## src/rtl/mem_port_arbiter_if.sv

```systemverilog
// mem_port_arbiter_if: CPU/debug requester ports, memory port and status bundle for mem_port_arbiter.
interface mem_port_arbiter_if #(
    parameter int ADDR_W = 7,
    parameter int DATA_W = 32
);
    logic              cpu_req;
    logic              cpu_we;
    logic [ADDR_W-1:0] cpu_addr;
    logic [DATA_W-1:0] cpu_wdata;
    logic              cpu_ack;
    logic              cpu_stall;
    logic              dbg_req;
    logic              dbg_we;
    logic [ADDR_W-1:0] dbg_addr;
    logic [DATA_W-1:0] dbg_wdata;
    logic              dbg_ack;
    logic [DATA_W-1:0] rdata;
    logic              mem_en;
    logic              mem_we;
    logic [ADDR_W-1:0] mem_addr;
    logic [DATA_W-1:0] mem_wdata;
    logic [DATA_W-1:0] mem_rdata;
    logic [DATA_W-1:0] mem0_q;
    logic              busy;

    modport slave (
        input  cpu_req, cpu_we, cpu_addr, cpu_wdata,
        input  dbg_req, dbg_we, dbg_addr, dbg_wdata,
        input  mem_rdata,
        output cpu_ack, cpu_stall, dbg_ack, rdata,
        output mem_en, mem_we, mem_addr, mem_wdata,
        output mem0_q, busy
    );

    modport master (
        output cpu_req, cpu_we, cpu_addr, cpu_wdata,
        output dbg_req, dbg_we, dbg_addr, dbg_wdata,
        output mem_rdata,
        input  cpu_ack, cpu_stall, dbg_ack, rdata,
        input  mem_en, mem_we, mem_addr, mem_wdata,
        input  mem0_q, busy
    );
endinterface

```

## src/rtl/mem_port_arbiter.sv

```systemverilog
// mem_port_arbiter: shares one sync data-memory port between CPU and debug requesters, one access per 3 cycles.
// ARB_ROUND_ROBIN_EN defined: ties alternate owners; undefined: CPU wins every tie.
module mem_port_arbiter #(
    parameter int ADDR_W = 7,
    parameter int DATA_W = 32
) (
    input  logic                 clk,
    input  logic                 rst_n,
    mem_port_arbiter_if.slave    bus
);
    typedef enum logic [1:0] {IDLE, ISSUE, RESP} state_t;

    state_t            r_state;
    state_t            w_next;
    logic              r_own_dbg;
    logic              r_we;
    logic [ADDR_W-1:0] r_addr;
    logic [DATA_W-1:0] r_wdata;
    logic [DATA_W-1:0] r_mem0;
    logic              w_any_req;
    logic              w_grant_dbg;
    logic              w_take;
    logic              w_cpu_ack;

    assign w_any_req = bus.cpu_req | bus.dbg_req;
    assign w_take    = (r_state == IDLE) & w_any_req;

`ifdef ARB_ROUND_ROBIN_EN
    logic r_last_dbg;

    always_ff @(posedge clk or negedge rst_n) begin
        if (!rst_n)
            r_last_dbg <= 1'b1;
        else if (w_take)
            r_last_dbg <= w_grant_dbg;
    end

    assign w_grant_dbg = bus.dbg_req & (~bus.cpu_req | ~r_last_dbg);
`else
    assign w_grant_dbg = bus.dbg_req & ~bus.cpu_req;
`endif

    always_ff @(posedge clk or negedge rst_n) begin
        if (!rst_n)
            r_state <= IDLE;
        else
            r_state <= w_next;
    end

    always_comb begin
        w_next = (r_state == IDLE)  ? (w_any_req ? ISSUE : IDLE) :
                 (r_state == ISSUE) ? RESP : IDLE;
    end

    always_ff @(posedge clk or negedge rst_n) begin
        if (!rst_n) begin
            r_own_dbg <= 1'b0;
            r_we      <= 1'b0;
            r_addr    <= '0;
            r_wdata   <= '0;
        end else if (w_take) begin
            r_own_dbg <= w_grant_dbg;
            r_we      <= w_grant_dbg ? bus.dbg_we    : bus.cpu_we;
            r_addr    <= w_grant_dbg ? bus.dbg_addr  : bus.cpu_addr;
            r_wdata   <= w_grant_dbg ? bus.dbg_wdata : bus.cpu_wdata;
        end
    end

    // Word 0 shadow follows writes as they commit to memory, whoever issued them.
    always_ff @(posedge clk or negedge rst_n) begin
        if (!rst_n)
            r_mem0 <= '0;
        else if ((r_state == ISSUE) && r_we && (r_addr == '0))
            r_mem0 <= r_wdata;
    end

    assign w_cpu_ack = (r_state == RESP) & ~r_own_dbg;

    always_comb begin
        bus.mem_en    = (r_state == ISSUE);
        bus.mem_we    = (r_state == ISSUE) & r_we;
        bus.mem_addr  = r_addr;
        bus.mem_wdata = r_wdata;
        bus.cpu_ack   = w_cpu_ack;
        bus.dbg_ack   = (r_state == RESP) & r_own_dbg;
        bus.rdata     = (r_state == RESP) ? bus.mem_rdata : '0;
        bus.busy      = (r_state != IDLE);
        bus.cpu_stall = bus.cpu_req & ~w_cpu_ack;
        bus.mem0_q    = r_mem0;
    end
endmodule

```

## src/flat_wrapper.sv

```systemverilog
// flat-port wrapper written by rule: the top's interface ports become plain ports
module mem_port_arbiter_flat 
#(
    parameter int ADDR_W = 7,
    parameter int DATA_W = 32
)
  (clk, rst_n, bus_cpu_req, bus_cpu_we, bus_cpu_addr, bus_cpu_wdata, bus_dbg_req, bus_dbg_we, bus_dbg_addr, bus_dbg_wdata, bus_mem_rdata, bus_cpu_ack, bus_cpu_stall, bus_dbg_ack, bus_rdata, bus_mem_en, bus_mem_we, bus_mem_addr, bus_mem_wdata, bus_mem0_q, bus_busy);
  mem_port_arbiter_if #(.ADDR_W(ADDR_W), .DATA_W(DATA_W)) bus_i ();
  input  logic clk;
  input  logic rst_n;
  input wire logic [$bits(bus_i.cpu_req)-1:0] bus_cpu_req;
  input wire logic [$bits(bus_i.cpu_we)-1:0] bus_cpu_we;
  input wire logic [$bits(bus_i.cpu_addr)-1:0] bus_cpu_addr;
  input wire logic [$bits(bus_i.cpu_wdata)-1:0] bus_cpu_wdata;
  input wire logic [$bits(bus_i.dbg_req)-1:0] bus_dbg_req;
  input wire logic [$bits(bus_i.dbg_we)-1:0] bus_dbg_we;
  input wire logic [$bits(bus_i.dbg_addr)-1:0] bus_dbg_addr;
  input wire logic [$bits(bus_i.dbg_wdata)-1:0] bus_dbg_wdata;
  input wire logic [$bits(bus_i.mem_rdata)-1:0] bus_mem_rdata;
  output wire logic [$bits(bus_i.cpu_ack)-1:0] bus_cpu_ack;
  output wire logic [$bits(bus_i.cpu_stall)-1:0] bus_cpu_stall;
  output wire logic [$bits(bus_i.dbg_ack)-1:0] bus_dbg_ack;
  output wire logic [$bits(bus_i.rdata)-1:0] bus_rdata;
  output wire logic [$bits(bus_i.mem_en)-1:0] bus_mem_en;
  output wire logic [$bits(bus_i.mem_we)-1:0] bus_mem_we;
  output wire logic [$bits(bus_i.mem_addr)-1:0] bus_mem_addr;
  output wire logic [$bits(bus_i.mem_wdata)-1:0] bus_mem_wdata;
  output wire logic [$bits(bus_i.mem0_q)-1:0] bus_mem0_q;
  output wire logic [$bits(bus_i.busy)-1:0] bus_busy;
  assign bus_i.cpu_req = bus_cpu_req;
  assign bus_i.cpu_we = bus_cpu_we;
  assign bus_i.cpu_addr = bus_cpu_addr;
  assign bus_i.cpu_wdata = bus_cpu_wdata;
  assign bus_i.dbg_req = bus_dbg_req;
  assign bus_i.dbg_we = bus_dbg_we;
  assign bus_i.dbg_addr = bus_dbg_addr;
  assign bus_i.dbg_wdata = bus_dbg_wdata;
  assign bus_i.mem_rdata = bus_mem_rdata;
  assign bus_cpu_ack = bus_i.cpu_ack;
  assign bus_cpu_stall = bus_i.cpu_stall;
  assign bus_dbg_ack = bus_i.dbg_ack;
  assign bus_rdata = bus_i.rdata;
  assign bus_mem_en = bus_i.mem_en;
  assign bus_mem_we = bus_i.mem_we;
  assign bus_mem_addr = bus_i.mem_addr;
  assign bus_mem_wdata = bus_i.mem_wdata;
  assign bus_mem0_q = bus_i.mem0_q;
  assign bus_busy = bus_i.busy;
  mem_port_arbiter #(.ADDR_W(ADDR_W), .DATA_W(DATA_W)) u_core (.clk(clk), .rst_n(rst_n), .bus(bus_i));
endmodule
```

## config.mk

```make
export PLATFORM = ihp-sg13g2
export DESIGN_NAME = mem_port_arbiter_flat
export DESIGN_NICKNAME = d
export VERILOG_FILES = /design/src/rtl/mem_port_arbiter_if.sv /design/src/rtl/mem_port_arbiter.sv /design/src/flat_wrapper.sv
export SDC_FILE = /design/constraint.sdc
export NUM_CORES = 1
export LEC_CHECK = 0
export CORE_MARGIN = 25
export CORE_UTILIZATION = 45
export CTS_CLUSTER_DIAMETER = 60
export DETAILED_ROUTE_END_ITERATION = 8
export DONT_BUFFER_PORTS = 1
export PLACE_DENSITY_LB_ADDON = 0.3
export RECOVER_POWER = 25
export SYNTH_ARGS = -nofsm -noshare
export SYNTH_HDL_FRONTEND = slang
export SYNTH_SLANG_ARGS = --single-unit
```

## constraint.sdc

```tcl
create_clock -name clk -period 1.2 [get_ports clk]
set_input_delay 0.18 -clock clk [delete_from_list [all_inputs] [get_ports clk]]
set_output_delay 0.18 -clock clk [all_outputs]
set_load 0.02 [all_outputs]
```

==> flow_summary.toml, run 1 <==
[outcome]
status = "complete, but fails checks"
failed_checks = "max-fanout violations"

[min_path]
hold_path.class = "in -> reg"

[timing]
setup_viol = 0
fin_crit_sh_pct = 99.8
max_freq_mhz = 835
rsz0062_at_grt = "yes"
hold_viol_final = 0
min_period_ns = 1.20
slew_viol_final = 0
slew_headroom_pct = 68.2
fin_setup_tns_ns = 0
finClkSkew_ns = 0.00969
worstMarginPinSlew_ns = 0.798
setup_ws_ns = 0.00300
drv_fanout = 4
holdWs_ns = 0.0637

[die]
core_area_sq_um = 13900
die_h_um = 169
placementRows = 31
fp.dieW_um = 169
die-area_sq_um = 28700
num_tap_cells = 0
io_pins = 225
start_util_pct = 46.1

[detailed_routing]
initialDrtViolationCount = 55
drc = 0
drt_pass1_iterations = 4
wl_um = 15300
num_vias = 1995
drtAntennaViolNets = 0
vias_per_cell = 6.58
wl_per_cell_um = 50.6

[global_route]
grt.overflow.total = 0
grtUsageTotal_pct = 6.92
grt_use_metal3_pct = 12.6
globalRoutemetal4Util_pct = 0
antenna_found_initial = 0
use_metal2_pct = 15.4
top_usage_layer = "Metal2"
grt_pass1_vias = 2189
grt_max_degree = 68
grt_pass1_wl_um = 20600

[place]
dp_hpwl_um = 12400
io_buffers = 0
dp_slack_ns = 0.117
globalplace.congestion = 0.703

[pwr]
p_per_area_nw_per_um2 = 1310
power_mw = 9.50
cellLeakagePower_nw = 477
ir_worst_vdd_mv = 11.1

[synth]
netlist_instances = 252
avgSynthCellArea_sq_um = 25.4
synth_comb_area_leader = "multiplexers"
synth-simple-area-share_pct = 6.63
ys_seq_area_share_pct = 57.3
synth_compound_area_share_pct = 0.283
muxShareOfSynthArea_pct = 31.7
synth_xor_area_share_pct = 0
synth_nets = 368
synth_warnings = 1
yosysUniqueCellTypes = 16
synth.cell_area_sq_um = 6410
synth-seq-cells = 75

[finish]
final_cell_mix = "112 x mux2_1, 74 x dfrbpq_1, 26 x buf_8"
antennaDiodeCount = 0
area_delta_synth_final_pct = 13.4
final_util_pct = 52.3
final_layout_size_suffix_gt1_share_pct = 22.4
final_common_cell = "mux2_1"
n_fill_cell = 712
multi_input_area_sq_um = 2520
ff_latch_area_sq_um = 3680
nNetsFinal = 416

[clock_tree]
cts_made_buffers = 17
clock_path_buffers = 2
htree_levels = 4
path_clk_slew_ns = 0.03
insertion_delay_ns = 0.33
cts-root-buf = "buf_4"
clkSinkCount = 75
cts_tree = "built"

[setup_path]
critPathKind = "reg -> out"
crit_arrival_ns = 1.02
crit_fanout = 7
end_kind = "output port"
cp.required_ns = 1.02
start_kind = "flip-flop"

[run]
max_cap_viol_count = 0
[critical path: stages, from the launching register on]
cell and delay [ns]:
dfrbpq_2 0.18, nor2b_2 0.11, buf_8 0.09, buf_16 0.07
nor2b_2 0.10, nor2b_1 0.04, buf_4 0.09
[report_power, final]
| part | internal (mW) | switching (mW) |
|---|---|---|
| Clock | 1.02 | 0.647 |
| Sequential | 4.74 | 1.00 |
| Combinational | 1.23 | 0.856 |
[state kept, by name, summed over array words and instances (netlist names)]
register              flops
u_core.bus.mem_wdata     32
u_core.bus.mem0_q        32
u_core.r_we               1
u_core.r_state            2
u_core.bus.mem_addr       7
u_core.r_own_dbg          1
[final cells by class]
type	count	share of cell area (%)
Sequential cell	75	50.6
Multi-Input combinational cell	159	34.7
Timing Repair Buffer	46	8.82
Clock buffer	17	5.39
Clock inverter	5	0.375
Inverter	1	0.0749
[cells in the mapped netlist (all sizes together)]
cell / number / share of area [%]
dfrbpq: 75 / 57
nor4: 1 / 0.34
buf: 17 / 3.9
a21oi: 2 / 0.28
nor3: 1 / 0.14
mux2: 112 / 32
and2: 34 / 4.8
inv: 1 / 0.085
nor2b: 5 / 0.76
nand4: 1 / 0.17
nor2: 3 / 0.40
[repair_timing]
item / 4_1_cts / 5_1_grt
endpoints found under the hold margin: 10 / 4
resized for setup: 30 / 7
pin swaps: 8 / 10
setup endpoints to repair: 31 / 27
hold buffers: 3 / 4
setup buffers: 3 / 1
[per-layer routing]
metal	share of wire, %	wire length [um]
Metal5	0	0
Metal4	0.48	73
Metal3	51	7810
Metal2	49	7460
[cell families after synthesis]
family,Yosys count
and+or+nand+nor,45
buffers and inverters,18
muxes,112
AOI/OAI and AO/OA,2
DFF,75
[stage by stage]
step	instance area (sq um)	cells
floorplan	6410	252
global placement	6570	269
detailed placement	6570	269
CTS	7170	297
global route	7260	303
finish	7260	303
[final timing paths]
kind,startpoint,endpoint,slack [ns],cells past startpoint
min in group asynchronous,rst_n,u_core.bus.mem_wdata[6],0.33,1
hold / removal,bus_dbg_wdata[20],u_core.bus.mem_wdata[20],0.06,2
setup reg to reg,u_core.r_state[1],u_core.bus.mem_wdata[0],0.11,7
setup / recovery,u_core.r_state[1],bus_cpu_stall,0.003,6
max in group asynchronous,rst_n,u_core.bus.mem_wdata[14],0.13,1
hold reg to reg,u_core.r_we,u_core.r_we,0.35,1
No activity file was read; power rests on OpenSTA's default activity.
==> run 2: changes to the inputs <==
==> constraint.sdc (replaced) <==
create_clock -name clk -period 1 [get_ports clk]
set_input_delay 0.1 -clock clk [delete_from_list [all_inputs] [get_ports clk]]
set_output_delay 0.1 -clock clk [all_outputs]
set_load 0.02 [all_outputs]
==> run 2 against run 1 <==
  * The flow finishes with violations (negative hold slack, max-fanout violations, negative setup slack)
  * Cell count is 28% higher
  * First-iteration DRC count rose by 100%
  * Sequential power rose by 21%
  * Clock skew is 0.0064 ns lower
  * Sequential share of layout area shrank 9.9 points
==> flow_summary.toml, run 2 (synthesis results as in run 1) <==
[outcome]
status = "complete, but fails checks"
failed_checks = "negative hold slack, max-fanout violations, negative setup slack"

[place]
dpl_cell_area_sq_um = 6780
globalplace.congestion = 0.719
io_buffers = 0
dp_hpwl_um = 12700

[clock_tree]
clock_path_buffers = 2
insertion_delay_ns = 0.33
cts_made_buffers = 17
path_clk_slew_ns = 0.03
cts_tree = "built"
cts-root-buf = "buf_4"
clkSinkCount = 75
htree_levels = 4

[detailed_routing]
num_vias = 2314
drtAntennaViolNets = 0
initialDrtViolationCount = 111
wl_um = 17200
vias_per_cell = 5.98
wl_per_cell_um = 44.4
drt_pass1_iterations = 3
drc = 0

[die]
die-area_sq_um = 28700
core_area_sq_um = 13900
start_util_pct = 46.1
die_h_um = 169
io_pins = 225
num_tap_cells = 0
fp.dieW_um = 169
placementRows = 31

[setup_path]
slowest_stage = "dfrbpq_2"
path_cells = "nor2b_2 -> buf_8 -> buf_16 -> buf_16 -> and2_2"
start_kind = "flip-flop"
end_kind = "output port"
path_delay_family = "simple AND/OR/NAND/NOR gates"
crit_top_cell = "buf_16"
crit_fanout = 8
crit_buf_inv = 3
cp.required_ns = 0.90
critPathKind = "reg -> out"
slowest_delay_ns = 0.19
crit_arrival_ns = 0.99

[timing]
finClkSkew_ns = 0.00324
hold_viol_final = 75
holdWs_ns = -0.125
max_freq_mhz = 918
worstMarginPinSlew_ns = 0.185
setup_viol = 94
setup_ws_ns = -0.0898
rsz0062_at_grt = "yes"
slew_headroom_pct = 92.6
min_period_ns = 1.09
fin_crit_sh_pct = 109
slew_viol_final = 0
drv_fanout = 1

[pwr]
ir_worst_vdd_mv = 15.4
power_mw = 12.2
cellLeakagePower_nw = 414
p_per_area_nw_per_um2 = 1350

[global_route]
grt.overflow.total = 0
grtUsageTotal_pct = 7.70
grt_max_degree = 76
grt_pass1_wl_um = 23000
grt_pass1_vias = 2511
antenna_found_initial = 0

[finish]
area_delta_synth_final_pct = 41.1
ff_latch_area_sq_um = 3680
multi_input_area_sq_um = 2540
antennaDiodeCount = 0
final_common_cell = "mux2_1"
final_cell_mix = "112 x mux2_1, 79 x dlygate4sd3_1, 73 x dfrbpq_1"
nNetsFinal = 500
n_fill_cell = 567
final_layout_size_suffix_gt1_share_pct = 23.0
final_area_sq_um = 9040

[min_path]
hold_path.class = "in -> async"

[run]
max_cap_viol_count = 0
## run 2: worst paths after layout
path | startpoint | endpoint | slack, ns | depth (start not counted)
max | u_core.r_state[1] | bus_rdata[1] | -0.09 | 5
min | rst_n | u_core.bus.mem_wdata[2] | -0.12 | 0
max reg2reg | u_core.r_state[1] | u_core.bus.mem_wdata[11] | -0.05 | 8
min reg2reg | u_core.r_own_dbg | u_core.r_own_dbg | 0.31 | 2
max in group asynchronous | rst_n | u_core.bus.mem0_q[25] | 1.07 | 0
min in group clk | bus_cpu_we | u_core.r_we | 0.02 | 2
## run 2: repair_timing
item / 4_1_cts / 5_1_grt
setup endpoints to repair: 49 / 99
cloned: 0 / 0
setup buffers: 4 / 8
pin swaps: 29 / 4
hold buffers: 69 / 10
resized for setup: 47 / 23
endpoints found under the hold margin: 111 / 82
## run 2: metal layers
layer   vias to the layer above  GRT usage [%]  wire length (um)  share of wire, %
Metal5                        -         0.0371                25              0.15
Metal1                     1208              -                 -                 -
Metal3                        4           12.7              7930                46
Metal4                        2          0.126                57              0.33
Metal2                     1100           18.5              9160                53
## run 2: layout make-up
class                           instances  area share (%)
Sequential cell                        75            40.7
Multi-Input combinational cell        159            28.1
Timing Repair Buffer                  130            26.5
Clock buffer                           17            4.34
Clock inverter                          5           0.301
Inverter                                1          0.0803
## run 2: report_power, final
group	switching [mW]	internal (mW)
Clock	0.773	1.22
Sequential	1.25	5.70
Combinational	1.15	2.14
## run 2: stage by stage
step	worst slack, ns	setup TNS (ns)	utilization (%)	instances	hold slack [ns]
2_1_floorplan	0.0114	0	-	252	0.172
4_1_cts	-0.107	-3.49	61.6	369	-0.108
6_report	-0.0898	-2.85	65.1	387	-0.125
3_3_place_gp	-0.0261	-0.284	48.8	274	0.179
5_1_grt	-0.163	-9.86	65.1	387	-0.143
3_5_place_dp	-0.0276	-0.226	48.8	274	0.183
## run 2: worst reg2reg max path, stage by stage, from the launching register on
cell and delay (ns):
dfrbpq_2 0.18, buf_1 0.08, buf_8 0.08, nor2_2 0.07, inv_2 0.04, nor2_2 0.09
buf_8 0.13, buf_1 0.10, mux2_1 0.17
